--- src/rtl/tone_pkg.sv ---
// tone_pkg: note table, FSM states and cycle-count helpers for tone_gen
package tone_pkg;
  localparam int NUM_NOTES = 21;
  localparam int unsigned CENTI_HZ [NUM_NOTES] = '{
    13081, 14683, 16481, 17461, 19600, 22000, 24694,
    26163, 29366, 32963, 34923, 39200, 44000, 49388,
    52325, 58733, 65926, 69846, 78399, 88000, 98777
  };
  typedef enum logic {IDLE, PLAY} state_t;
  function automatic int unsigned half_period(input longint unsigned clk_hz, input int unsigned idx);
    longint unsigned c;
    if (idx < 1 || idx > NUM_NOTES) return 1;
    c = 64'(CENTI_HZ[idx - 1]);
    return 32'((clk_hz * 50 + c / 2) / c);
  endfunction
  function automatic int unsigned hold_cycles(input longint unsigned clk_hz, input int unsigned ms);
    return 32'(clk_hz / 1000 * 64'(ms));
  endfunction
endpackage

--- src/rtl/note_divider.sv ---
// note_divider: loadable half-period counter driving a square-wave toggle flop
module note_divider #(
  parameter int W = 18
) (
  input  logic         clk,
  input  logic         reset,
  input  logic         load,
  input  logic [W-1:0] half,
  output logic         sq
);
  logic [W-1:0] r_half;
  logic [W-1:0] r_cnt;
  always_ff @(posedge clk or posedge reset) begin
    if (reset) begin
      r_half <= '0;
      r_cnt  <= '0;
      sq     <= 1'b0;
    end else if (load) begin
      r_half <= half;
      r_cnt  <= '0;
      sq     <= 1'b1;
    end else if (r_cnt == r_half - 1'b1) begin
      r_cnt <= '0;
      sq    <= ~sq;
    end else begin
      r_cnt <= r_cnt + 1'b1;
    end
  end
endmodule

--- src/rtl/tone_gen.sv ---
// tone_gen: timed square-wave note player with retrigger and mute
module tone_gen
  import tone_pkg::*;
#(
  parameter int CLK_HZ  = 50_000_000,
  parameter int HOLD_MS = 250
) (
  input  logic       clk,
  input  logic       reset,
  input  logic       note_valid,
  input  logic [4:0] note_idx,
  input  logic       mute,
  output logic       audio_out,
  output logic       playing,
  output logic [4:0] cur_note
);
  localparam int unsigned D    = hold_cycles(64'(CLK_HZ), HOLD_MS);
  localparam int unsigned HMAX = half_period(64'(CLK_HZ), 1);
  localparam int HW = $clog2(HMAX + 1);
  localparam int DW = $clog2(D + 1);
  logic [HW-1:0] w_rom [32];
  state_t        r_state, w_next;
  logic [4:0]    r_note;
  logic [DW-1:0] r_dur;
  logic          w_valid, w_sq, w_play;
  // out-of-range indices map to 1 so the ROM is fully populated
  for (genvar i = 0; i < 32; i++) begin : g_rom
    assign w_rom[i] = HW'(half_period(64'(CLK_HZ), i));
  end
  assign w_valid = note_valid && note_idx != 5'd0 && note_idx <= 5'(NUM_NOTES);
  assign w_play  = r_state == PLAY;
  always_comb begin
    w_next = w_valid ? PLAY : (w_play && r_dur == DW'(1)) ? IDLE : r_state;
  end
  always_ff @(posedge clk or posedge reset) begin
    if (reset) begin
      r_state <= IDLE;
      r_note  <= '0;
      r_dur   <= '0;
    end else begin
      r_state <= w_next;
      if (w_valid) r_note <= note_idx;
      if (w_valid) r_dur <= DW'(D);
      else if (w_play) r_dur <= r_dur - 1'b1;
    end
  end
  note_divider #(.W(HW)) u_div (
    .clk  (clk),
    .reset(reset),
    .load (w_valid),
    .half (w_rom[note_idx]),
    .sq   (w_sq)
  );
  always_ff @(posedge clk or posedge reset) begin
    if (reset) begin
      audio_out <= 1'b0;
      playing   <= 1'b0;
      cur_note  <= '0;
    end else begin
      audio_out <= w_sq & ~mute & w_play;
      playing   <= w_play;
      cur_note  <= w_play ? r_note : 5'd0;
    end
  end
endmodule
--- config.mk ---
export PLATFORM = asap7
export DESIGN_NAME = tone_gen
export DESIGN_NICKNAME = d
export VERILOG_FILES = /design/src/rtl/tone_pkg.sv /design/src/rtl/note_divider.sv /design/src/rtl/tone_gen.sv
export SDC_FILE = /design/constraint.sdc
export NUM_CORES = 1
export LEC_CHECK = 0
export ABC_AREA = 1
export BUFFER_PORTS_ARGS = -buffer_cell BUFx4_ASAP7_75t_R
export CORE_MARGIN = 1.2
export CORE_UTILIZATION = 57
export CORNER = BC
export DETAILED_ROUTE_END_ITERATION = 6
export PLACE_DENSITY = 0.79
export SKIP_CTS_REPAIR_TIMING = 1
export SLEW_MARGIN = 25
export SYNTH_ARGS = -nofsm -noshare
export SYNTH_HDL_FRONTEND = slang
export SYNTH_SLANG_ARGS = --single-unit
--- constraint.sdc ---
# times in ps, capacitances in fF
create_clock -name clk -period 280 [get_ports clk]
set_clock_uncertainty 20 [all_clocks]
set_input_delay 56 -clock clk [delete_from_list [all_inputs] [get_ports clk]]
set_output_delay 56 -clock clk [all_outputs]
set_load 1 [all_outputs]
## After elaboration in Yosys (flattened, before gate mapping)

Memory sizes are Yosys's and may differ from the RTL's. A register that Yosys moved wholly into a read port is not among the register bits.
Cells that the tools add are included.

| word-level totals | value |
|---|---|
| register bits | 56 |
| ROM bits | 576 |
| bits of input ports | 9 |
| output and inout bits | 7 |
| logic and storage cells | 36 |
| memories kept | 1 |

| cells by class | value |
|---|---|
| add/subtract/negate cells | 3 |
| magnitude comparators | 1 |
| equality and inequality tests | 2 |
| muxes and demuxes | 9 |
| bitwise logic cells | 5 |
| reduce and logical (&&, ||, !) cells | 7 |

Memories:

| memory | depth | bits a word | rd ports | clocked after memory_dff | write ports | RTL line | RTL |
|---|---|---|---|---|---|---|---|
| (name not given) | 32 | 18 | 1 | 1 | 0 | tone_gen.sv:51 | `.half (w_rom[note_idx]),` |

Operators by type and width:

| kind | count |
|---|---|
| $mux 24 | 2 |
| $mux 18 | 2 |
| $eq 24x1->1 const B | 1 |
| $sub 24x1->24 const B | 1 |
| $add 18x1->18 const B | 1 |
| $eq 18x18->1 | 1 |
| $sub 18x1->18 const B | 1 |
| $not 5->6 | 1 |
| $reduce_bool 2->1 | 3 |
| $le 5x5->1 const B | 1 |
| $mux 5 | 1 |
| $reduce_bool 5->1 | 1 |
| $mux 1 | 4 |
| $logic_and 1x1->1 | 3 |
| $and 1x1->1 | 2 |
| $not 1->1 | 2 |

## Depth between registers and ports, before layout

Gate-level depths: netlist (run 1).

| depth | value |
|---|---|
| depth in word-level cells | 4 |
| depth in mapped cells | 13 |
| gate-level depth less buffers | 12 |

## Cells and area by module

Synthesis (run 1) repeated with hierarchy kept, for this count alone.

| unflattened totals | value |
|---|---|
| cells, all modules | 601 |
| area, all modules | 80.496 um2 |

Modules (own cells, without submodules):

| module | instances | cells each | area an instance (um2) | seq. area each (um2) |
|---|---|---|---|---|
| tone_gen | 1 | 333 | 41.976 | 14.026 |
| note_divider | 1 | 268 | 38.520 | 14.026 |

## Worst setup path after synthesis (run 1)

OpenSTA, ideal clock, no wires.

| timing path | value |
|---|---|
| path kind | register to register |
| from | register u_div.r_half[2] |
| to | register u_div.r_cnt[10] |
| library setup time | 14.8 ps |
| data arrival time | 249.4 ps |
| data required time | 245.2 ps |
| path slack | -4.2 ps |
| stages on the path, launching flop included | 11 |
| path buffers | 1 |
| period minus slack after synthesis | 284.2 ps |
| path through | DFFASRHQNx1 > INVx2 > NOR2x2 > NAND2x2 > NOR2x1 > XOR2x2 > NOR3x1 > NAND3x1 > OAI21x1 > BUFx12f > NOR2x2 |

| between the ends | value |
|---|---|
| longest elaborated chain between the ends | 4 |

RTL lines:

| what | RTL line | RTL |
|---|---|---|
| start: declaration | note_divider.sv:11 | `logic [W-1:0] r_half;` |
| $sub 18x1->18 | note_divider.sv:22 | `end else if (r_cnt == r_half - 1'b1) begin` |
| $eq 18x18->1 | note_divider.sv:22 |  |
| $mux 18 | note_divider.sv:22 |  |
| $mux 18 | note_divider.sv:18 | `end else if (load) begin` |
| end signal: assignment | note_divider.sv:26 | `r_cnt <= r_cnt + 1'b1;` |
| end: declaration | note_divider.sv:12 | `logic [W-1:0] r_cnt;` |

Every way passes these cells.
A chain may end at the register's enable or synchronous reset.

## Final worst setup path (run 1)

| timing path | value |
|---|---|
| from | register u_div.r_half[1] |
| to | register u_div.r_cnt[17] |

Same word-level chain as after synthesis.

==> flow_summary.json, run 1 <==
{
  "placed_area_um2": 85.91,
  "grt_setup_unrepaired": "true",
  "drtPass1Iterations": 4,
  "rr_startpoint": "u_div.r_half[1]$_DFFE_PP0P_",
  "synth_top_area_share_pct": 35.90,
  "final_nets": 726,
  "gp_congestion": 0.5977,
  "peakVddDrop_v": 0.004565,
  "yosysWarnings": 1,
  "wl_um": 1403,
  "wl_m3_um": 753,
  "yosys_register_bits": 74,
  "crit_arrival_ps": 293,
  "r2r_slack_ps": 3,
  "core_region_area_um2": 132.3,
  "wl_m2_um": 485,
  "drv_cap": 0,
  "synthCells": 591,
  "io_buffer_count": 15,
  "drc": 0,
  "crit_path_start_kind": "flop",
  "worst-slew-pin-transition_ps": 71.80,
  "clk_latency_ps": 49,
  "synth_common_cells": "NOR2x1 (92), INVx1 (77), DFFASRHQNx1 (74), NAND2x1 (55), OAI21x1 (34)",
  "period_minus_slack_ps": 277.0,
  "min_period_over_period_pct": 98.94,
  "r2r_cells": 10,
  "cts.sinks": 74,
  "num_rows": 42,
  "hold_end": "audio_out$_DFF_PP0_",
  "clkTransAtPathRegs_ps": 20,
  "num_io_pins": 16,
  "p_int_w": 0.0007218,
  "pre_cts_slack_ps": 1.292,
  "dieHeight_um": 14.11,
  "start_util_pct": 59.08,
  "cp_slowest_cell": "DFFASRHQNx1",
  "post-synth-top-area-cell": "DFFASRHQNx1",
  "grt_use_total_pct": 8.989,
  "max_stage_delay_ps": 55,
  "fin_area_um2": 90.79,
  "dr_wl_m4_um": 121,
  "yosys.cell_count.top_type": "NOR2x1",
  "worst_setup_path_end_kind": "flop",
  "max_slew_margin_pct": 77.56,
  "ys.flop_type": "DFFASRHQNx1",
  "die_area_um2": 199.1,
  "outcome": "finished, final reports clean",
  "seqPwrFrac_pct": 35.8,
  "clock.fmax_mhz": 3610,
  "path_buf_inv": 1,
  "num_antenna_cells": 0,
  "crit_chain": "NAND2x2, NOR2x2, NAND2x2, NOR2x1, XOR2x2, NOR3x1, NAND3x1, OAI21x1, BUFx6f, NOR2x2",
  "htreeDepth": 3,
  "cp_max_fo": 7,
  "min_from": "mute",
  "crit_type": "reg2reg",
  "setup-violations-final": 0,
  "drt-initial-drc-count": 106,
  "dpl.hpwl_um": 1047,
  "fin_ws_ps": 2.980,
  "yosysSeqAreaShare_pct": 35.90,
  "combinationalPowerShare_pct": 41.1,
  "ant_nets": 0,
  "switchingPower_w": 0.0004826,
  "viasPerCell": 6.618,
  "synth_cell_types": 37,
  "clockPowerShare_pct": 23.1,
  "utilization_pct": 68.64,
  "p_per_area_nw_per_um2": 13270,
  "area_delta_synth_final_pct": 16.18,
  "p_total_w": 0.001204,
  "cts_inserted_buffers": 9,
  "ys_top_cells_by_area": "DFFASRHQNx1 (36%), NOR2x1 (10%), NAND2x1 (6.2%)",
  "clockBufferDepth": 2,
  "final_hold_viol_count": 0,
  "required_ps": 296,
  "slew_viol_final": 0,
  "cp_top_family": "simple AND/OR/NAND/NOR gates",
  "syn_area_um2": 78.15,
  "grt_pass1_vias": 5167,
  "grt_overflow_total": 0,
  "grt_max_degree": 41,
  "fp.dieW_um": 14.11,
  "wire_per_inst_um": 1.741,
  "reg2reg_to": "u_div.r_cnt[17]$_DFF_PP0_",
  "synthArstFlopShare_pct": 100.0,
  "avgSynthCellArea_um2": 0.1322,
  "hold_depth": 3,
  "grt_pass1_wl_um": 2327,
  "tns_ps": 0,
  "drive_gt1_share_pct": 28.25,
  "via_count": 5334,
  "p_leak_nw": 48.62,
  "cts_root_buf": "BUFx4",
  "hp-class": "in2reg",
  "cts_tree": "done",
  "switching_share_pct": 40.07
}
cell usage in the layout (no fill, tap or decap), drive strengths merged, types with 8 or more instances in the layout:
| cell type | n |
|---|---|
| XOR2 | 24 |
| NAND3 | 12 |
| OA21 | 24 |
| OAI21 | 34 |
| AND3 | 18 |
| DFFASRHQN | 74 |
| NOR2 | 106 |
| INV | 85 |
| AOI21 | 21 |
| AND2 | 26 |
| AND4 | 8 |
| BUF | 77 |
| NAND2 | 58 |
| NOR3 | 8 |
| TIEHI | 74 |
| AO21 | 32 |
| XNOR2 | 12 |
worst max-delay path by stage:
stage                                      from                   endpoint  slack, ps  cells after the start
global route        u_div.r_half[4]$_DFFE_PP0P_   u_div.r_cnt[5]$_DFF_PP0_         -3                     13
floorplan           u_div.r_half[2]$_DFFE_PP0P_  u_div.r_cnt[10]$_DFF_PP0_         -2                     10
finish              u_div.r_half[1]$_DFFE_PP0P_  u_div.r_cnt[17]$_DFF_PP0_          3                     10
detailed placement  u_div.r_half[4]$_DFFE_PP0P_  u_div.r_cnt[17]$_DFF_PP0_          1                     10
global placement    u_div.r_half[1]$_DFFE_PP0P_  u_div.r_cnt[17]$_DFF_PP0_          4                     12
CTS                 u_div.r_half[1]$_DFFE_PP0P_  u_div.r_cnt[17]$_DFF_PP0_         -3                     12
cells by family (layout without fill, tap and decap cells):
family / count (synthesis) / in the layout / share of synthesized area [%]
AND/OR/NAND/NOR: 246 / 246 / 31.29
AO/OA/AOI/OAI: 129 / 129 / 18.00
buffers and inverters: 105 / 163 / 7.351
flip-flops: 74 / 74 / 35.90
XOR/XNOR: 36 / 36 / 7.407
other: 1 / 74 / 0.05597
power groups by stage:
stage	Sequential, W	Combinational, W	Clock (W)
global placement	0.000442	0.000443	0
finish	0.000431	0.000495	0.000278
global route	0.000435	0.000516	0.000293
floorplan	0.000435	0.000395	0
CTS	0.000434	0.000449	0.000281
detailed placement	0.000443	0.000447	0
state kept, by name (all words and copies together), names as in the netlist:
register,flops
r_dur,24
cur_note,5
playing,1
audio_out,1
r_note,5
u_div.r_cnt,18
u_div.sq,1
r_state,1
u_div.r_half,18
final cells by class:
class                      count  area, um^2
fill                         723       41.48
multi-input combinational    411       44.98
inverter                      80       3.558
tie                           74       3.237
clock inverter                 6      0.7727
clock buffer                  10       1.152
sequential                    74       28.05
tap                           84       2.449
timing repair buffer          67       6.590
layer usage:
metal	global-route usage, %	vias to the layer above	share of wire (%)
M1	-	2066	-
M2	19.13	2940	35
M3	19.38	291	54
M4	2.378	37	8.6
M5	2.780	0	3.1
M6	0	0	0
M7	0	-	0
per-stage QoR:
| step | hold WS (ps) | std cells |
|---|---|---|
| finish | 3.405 | 806 |
| global route | 0.5644 | 806 |
| CTS | -3.348 | 783 |
| detailed placement | 19.22 | 767 |
| global placement | 18.45 | 767 |
| floorplan | 17.49 | 664 |
tightest hold or removal path, delay by kind of cell:
family | cells | cell delay (ps)
buf+inv | 2 | 19
simple gates | 1 | 11
Note: power is estimated with default switching activity, not from simulation.
==> inputs of run 2 (changes only) <==
--- a/config.mk
+++ b/config.mk
@@ -8,10 +8,10 @@
 export ABC_AREA = 1
 export BUFFER_PORTS_ARGS = -buffer_cell BUFx4_ASAP7_75t_R
 export CORE_MARGIN = 1.2
-export CORE_UTILIZATION = 57
+export CORE_UTILIZATION = 63
 export CORNER = BC
 export DETAILED_ROUTE_END_ITERATION = 6
-export PLACE_DENSITY = 0.79
+export PLACE_DENSITY = 0.83
 export SKIP_CTS_REPAIR_TIMING = 1
 export SLEW_MARGIN = 25
 export SYNTH_ARGS = -nofsm -noshare
==> constraint.sdc (replaced) <==
# times in ps, capacitances in fF
create_clock -name clk -period 310 [get_ports clk]
set_clock_uncertainty 20 [all_clocks]
set_input_delay 62 -clock clk [delete_from_list [all_inputs] [get_ports clk]]
set_output_delay 62 -clock clk [all_outputs]
set_load 1 [all_outputs]
==> run 2 against run 1 <==
  * Clock-buffer cell count is the same
  * Non-clock buffer count shrank 37
  * Critical path depth did not move
  * First-iteration DRC count is 1.9% higher
  * Final cell count shrank 5.1%
  * Sequential cell count is the same
  * Global-route usage up 0.46 points
  * Critical path type unchanged
  * Highest routed layer unchanged
==> flow_summary.json, run 2 (synthesis gave the netlist of run 1 again) <==
{
  "start_util_pct": 65.37,
  "num_io_pins": 16,
  "cp_slowest_cell": "DFFASRHQNx1",
  "fp.dieW_um": 13.54,
  "reg.largest.list": "r_dur x24, u_div.r_cnt x18, u_div.r_half x18",
  "htreeDepth": 3,
  "max_slew_margin_pct": 68.20,
  "period_minus_slack_ps": 300.0,
  "cts.sinks": 74,
  "drtPass1Iterations": 4,
  "p_leak_nw": 44.68,
  "largest_register_ffs": 24,
  "viasPerCell": 6.758,
  "hp-class": "in2reg",
  "clk_latency_ps": 49,
  "mostFrequentLayoutCell": "NOR2x1",
  "drive_gt1_share_pct": 23.07,
  "crit_start": "u_div.r_half[1]$_DFFE_PP0P_",
  "layout_common_cells": "NOR2x1 (92), INVx1 (76), DFFASRHQNx1 (74), TIEHIx1 (74), NAND2x1 (55)",
  "required_ps": 325,
  "io_buffer_count": 15,
  "crit_arrival_ps": 315,
  "fin_area_um2": 86.55,
  "r2r_slack_ps": 10,
  "slew_viol_final": 0,
  "wire_per_inst_um": 1.765,
  "crit_type": "reg2reg",
  "fillCellCount": 608,
  "cts_inserted_buffers": 9,
  "reg2reg_to": "u_div.r_cnt[2]$_DFF_PP0_",
  "outcome": "finished, final reports clean",
  "cp_max_fo": 16,
  "grt_pass1_wl_um": 2247,
  "worst_setup_path_end_kind": "flop",
  "p_per_area_nw_per_um2": 12000,
  "rr_startpoint": "u_div.r_half[1]$_DFFE_PP0P_",
  "core_region_area_um2": 119.6,
  "placed_area_um2": 84.62,
  "clkTransAtPathRegs_ps": 20,
  "num_rows": 40,
  "cts_tree": "done",
  "grt_use_total_pct": 9.447,
  "drc": 0,
  "gp_congestion": 0.5745,
  "area_delta_synth_final_pct": 10.75,
  "grt_max_degree": 35,
  "cts_root_buf": "BUFx4",
  "dieHeight_um": 13.54,
  "peakVddDrop_v": 0.008299,
  "crit_path_start_kind": "flop",
  "r2r_cells": 10,
  "tns_ps": 0,
  "via_count": 5170,
  "drv_cap": 0,
  "worst-slew-pin-transition_ps": 101.8,
  "die_area_um2": 183.3,
  "num_antenna_cells": 0,
  "wl_um": 1350,
  "grt_setup_unrepaired": "false",
  "final_hold_viol_count": 0,
  "drt-initial-drc-count": 108,
  "grt_overflow_total": 0,
  "final_nets": 689,
  "crit_chain": "NAND2x2, NOR2x2, NAND2x2, NOR2x1, XOR2x2, NOR3x1, NAND3x1, OAI21x1, BUFx6f, NOR2x1",
  "dpl.hpwl_um": 1015,
  "crit_end": "u_div.r_cnt[2]$_DFF_PP0_",
  "min_period_over_period_pct": 96.76,
  "grt_pass1_vias": 4863,
  "ant_nets": 0,
  "clockBufferDepth": 2,
  "setup-violations-final": 0,
  "max_stage_delay_ps": 64,
  "clock.fmax_mhz": 3334,
  "largest_register": "r_dur"
}
[run 2: metrics by stage]
stage                     total power [W]  instances  hold slack (ps)  worst slack [ps]  util, %
after global routing             0.001073        765            7.980            0.3129    72.39
after global placement          0.0007854        749            18.51             22.72    70.78
after CTS                        0.001040        765            8.235             13.77    72.39
final                            0.001038        765            10.00             10.04    72.39
after floorplan                 0.0007501        664            17.49             25.77        -
after detailed placement        0.0007911        749            19.43             18.20    70.78
[run 2: worst min path at each step]
stage,to,cells past startpoint,slack (ps),start
CTS,audio_out$_DFF_PP0_,3,8,mute
floorplan,cur_note[0]$_DFF_PP0_,1,17,r_note[0]$_DFFE_PP0P_
global placement,cur_note[3]$_DFF_PP0_,1,19,r_note[3]$_DFFE_PP0P_
finish,audio_out$_DFF_PP0_,3,10,mute
detailed placement,cur_note[1]$_DFF_PP0_,1,19,r_note[1]$_DFFE_PP0P_
global route,audio_out$_DFF_PP0_,3,8,mute
[run 2: final cells by class]
cell class | count | area [um^2] | area share (%)
multi-input cells | 411 | 44.31 | 51.20
flip-flops and latches | 74 | 28.05 | 32.41
inverters | 80 | 3.558 | 4.111
tie cells | 74 | 3.237 | 3.740
repair buffers | 30 | 3.135 | 3.622
well taps | 80 | 2.333 | 2.695
clock buffers | 10 | 1.152 | 1.331
clock inverters | 6 | 0.7727 | 0.8929
[run 2: critical path, delay by kind of cell, from the launching register on]
kind	cells	cell delay (ps)
flops	1	64
buf+inv	1	25
xor+xnor	1	28
compound gates	1	11
simple gates	7	127
[run 2: report_power, final]
group	internal, W	leakage (nW)	switching (W)	total (W)
logic	0.000176	34.9	0.000212	0.000388
registers	0.000334	8.39	0.0000650	0.000399
clock network	0.000105	1.35	0.000146	0.000251
total	0.000616	44.7	0.000423	0.00104
[run 2: metal layers]
metal  global-route usage, %  wire [um]  vias up
M1                         -          -     1995
M2                     21.97        512     2883
M3                     19.45        694      275
M4                     2.012        116       17
M5                     2.768         26        0
M6                         0          0        0
M7                         0          0        -
==> inputs of run 3 (changes only) <==
--- a/config.mk
+++ b/config.mk
@@ -10,6 +10,7 @@
 export CORE_MARGIN = 1.2
 export CORE_UTILIZATION = 63
 export CORNER = BC
+export CTS_CLUSTER_SIZE = 40
 export DETAILED_ROUTE_END_ITERATION = 6
 export PLACE_DENSITY = 0.83
 export SKIP_CTS_REPAIR_TIMING = 1
==> constraint.sdc (replaced) <==
# times in ps, capacitances in fF
create_clock -name clk -period 310 [get_ports clk]
set_clock_uncertainty 20 [all_clocks]
set_input_delay 15.5 -clock clk [delete_from_list [all_inputs] [get_ports clk]]
set_output_delay 15.5 -clock clk [all_outputs]
set_load 1 [all_outputs]
==> run 3 against run 2 <==
  * Global-route usage is 0.12 points higher
  * Highest routed layer unchanged
  * Register-to-register slack hardly changed
  * Via count is 3.1% higher
  * Non-clock buffer count is 21 higher
  * Clock-buffer cell count is 1 higher
  * Total power is 0.51% lower
  * Largest power group unchanged
==> flow_summary.json, run 3 (synthesis gave the netlist of run 1 again) <==
{
  "peakVddDrop_v": 0.007457,
  "dpl.hpwl_um": 1019,
  "start_util_pct": 65.37,
  "grt_pass1_vias": 4750,
  "viasPerCell": 6.782,
  "num_rows": 40,
  "crit_chain": "NAND2x2, NOR2x2, NAND2x2, NOR2x1, XOR2x2, NOR3x1, NAND3x1, OAI21x1, BUFx6f, NOR2x1",
  "num_antenna_cells": 0,
  "largest_register_ffs": 24,
  "num_io_pins": 16,
  "r2r_slack_ps": 11,
  "tns_ps": 0,
  "crit_start": "u_div.r_half[4]$_DFFE_PP0P_",
  "fp.dieW_um": 13.54,
  "grt_overflow_total": 0,
  "cp_top_family": "simple AND/OR/NAND/NOR gates",
  "clockBufferDepth": 2,
  "drtPass1Iterations": 3,
  "via_count": 5331,
  "io_buffer_count": 15,
  "grt_pass1_wl_um": 2257,
  "grt_use_total_pct": 9.565,
  "reg.largest.list": "r_dur x24, u_div.r_cnt x18, u_div.r_half x18",
  "dieHeight_um": 13.54,
  "wire_per_inst_um": 1.737,
  "max_stage_delay_ps": 65,
  "pre_cts_slack_ps": 19.90,
  "crit_arrival_ps": 314,
  "fillCellCount": 614,
  "outcome": "finished, final reports clean",
  "drive_gt1_share_pct": 25.35,
  "gp_congestion": 0.5736,
  "hp-class": "in2reg",
  "drc": 0,
  "slew_viol_final": 0,
  "final_nets": 710,
  "drv_cap": 0,
  "reg2reg_to": "u_div.r_cnt[17]$_DFF_PP0_",
  "rr_startpoint": "u_div.r_half[4]$_DFFE_PP0P_",
  "cp_slowest_cell": "DFFASRHQNx1",
  "clk_latency_ps": 50,
  "path_buf_inv": 1,
  "cts_inserted_buffers": 9,
  "fin_ws_ps": 10.86,
  "cts_root_buf": "BUFx4",
  "cts.sinks": 74,
  "drt-initial-drc-count": 96,
  "setup-violations-final": 0,
  "worst_setup_path_end_kind": "flop",
  "crit_type": "reg2reg",
  "crit_end": "u_div.r_cnt[17]$_DFF_PP0_",
  "ant_nets": 0,
  "cts_tree": "done",
  "area_delta_synth_final_pct": 12.03,
  "path_depth": 10,
  "r2r_cells": 10,
  "worst-slew-pin-transition_ps": 149.5,
  "p_leak_nw": 45.20,
  "layout_common_cells": "NOR2x1 (92), INVx1 (76), DFFASRHQNx1 (74), TIEHIx1 (74), NAND2x1 (55)",
  "die_area_um2": 183.3,
  "largest_register": "r_dur",
  "cp_max_fo": 16,
  "wl_um": 1365,
  "grt_max_degree": 44,
  "min_period_over_period_pct": 96.50,
  "clkTransAtPathRegs_ps": 20,
  "period_minus_slack_ps": 299.1,
  "mostFrequentLayoutCell": "NOR2x1",
  "core_region_area_um2": 119.6,
  "final_hold_viol_count": 0,
  "max_slew_margin_pct": 53.29,
  "htreeDepth": 3,
  "grt_setup_unrepaired": "false",
  "p_per_area_nw_per_um2": 11800,
  "clock.fmax_mhz": 3343,
  "required_ps": 325,
  "crit_path_start_kind": "flop"
}
run 3: changes by cell type in the layout (fill, tap and decap cells not counted), sizes merged:
cell / change
BUF: +22
CKINVDC: -1
run 3: layout make-up:
cell class                      count  area [um^2]  share of cell area [%]
Clock buffer                       11        1.166                   1.332
Clock inverter                      5       0.4666                  0.5329
Inverter                           80        3.558                   4.063
Multi-Input combinational cell    411        44.31                   50.61
Sequential cell                    74        28.05                   32.04
Tap cell                           80        2.333                   2.664
Tie cell                           74        3.237                   3.697
Timing Repair Buffer               51        4.432                   5.062
run 3: routing by layer:
metal	part of all wire (%)	vias up	track usage [%]	wire length, um
M1	-	2036	-	-
M4	9.2	32	2.100	125
M6	0	0	0	0
M3	52	306	19.55	703
M7	0	-	0	0
M5	2.2	0	2.813	30
M2	37	2957	22.35	506
run 3: how the worst min path moves through the flow:
| stage | endpoint | slack, ps | startpoint | depth (start not counted) |
|---|---|---|---|---|
| after detailed placement | audio_out$_DFF_PP0_ | 17 | mute | 3 |
| after floorplan | audio_out$_DFF_PP0_ | -0.6 | mute | 2 |
| final | u_div.r_half[17]$_DFFE_PP0P_ | 1 | note_idx[3] | 6 |
| after global placement | audio_out$_DFF_PP0_ | 17 | mute | 3 |
| after global routing | u_div.r_half[15]$_DFFE_PP0P_ | -0.3 | note_idx[2] | 4 |
| after CTS | audio_out$_DFF_PP0_ | -37 | mute | 3 |
run 3: power by group:
part	leakage, nW	internal [W]	switching [W]
Sequential	8.39	0.000334	0.0000636
Clock	1.24	0.0000992	0.000140
Combinational	35.6	0.000181	0.000215
Total	45.2	0.000614	0.000419
run 3: stage by stage:
step	hold WS, ps	area [um^2]	utilization [%]	total power [W]	cells
after global placement	16.63	84.10	70.34	0.0007827	745
after detailed placement	16.99	84.10	70.34	0.0007893	745
after floorplan	-0.5610	81.34	-	0.0007501	664
final	1.188	87.55	73.23	0.001033	786
after CTS	-37.18	85.73	71.71	0.001026	761
after global routing	-0.3047	87.55	73.23	0.001068	786
run 3: worst min-delay path, cell delays in order:
cell and delay, ps:
BUFx2 10, BUFx4 22, NOR2x1 8, INVx1 9, OR4x1 14, OAI21x1 6
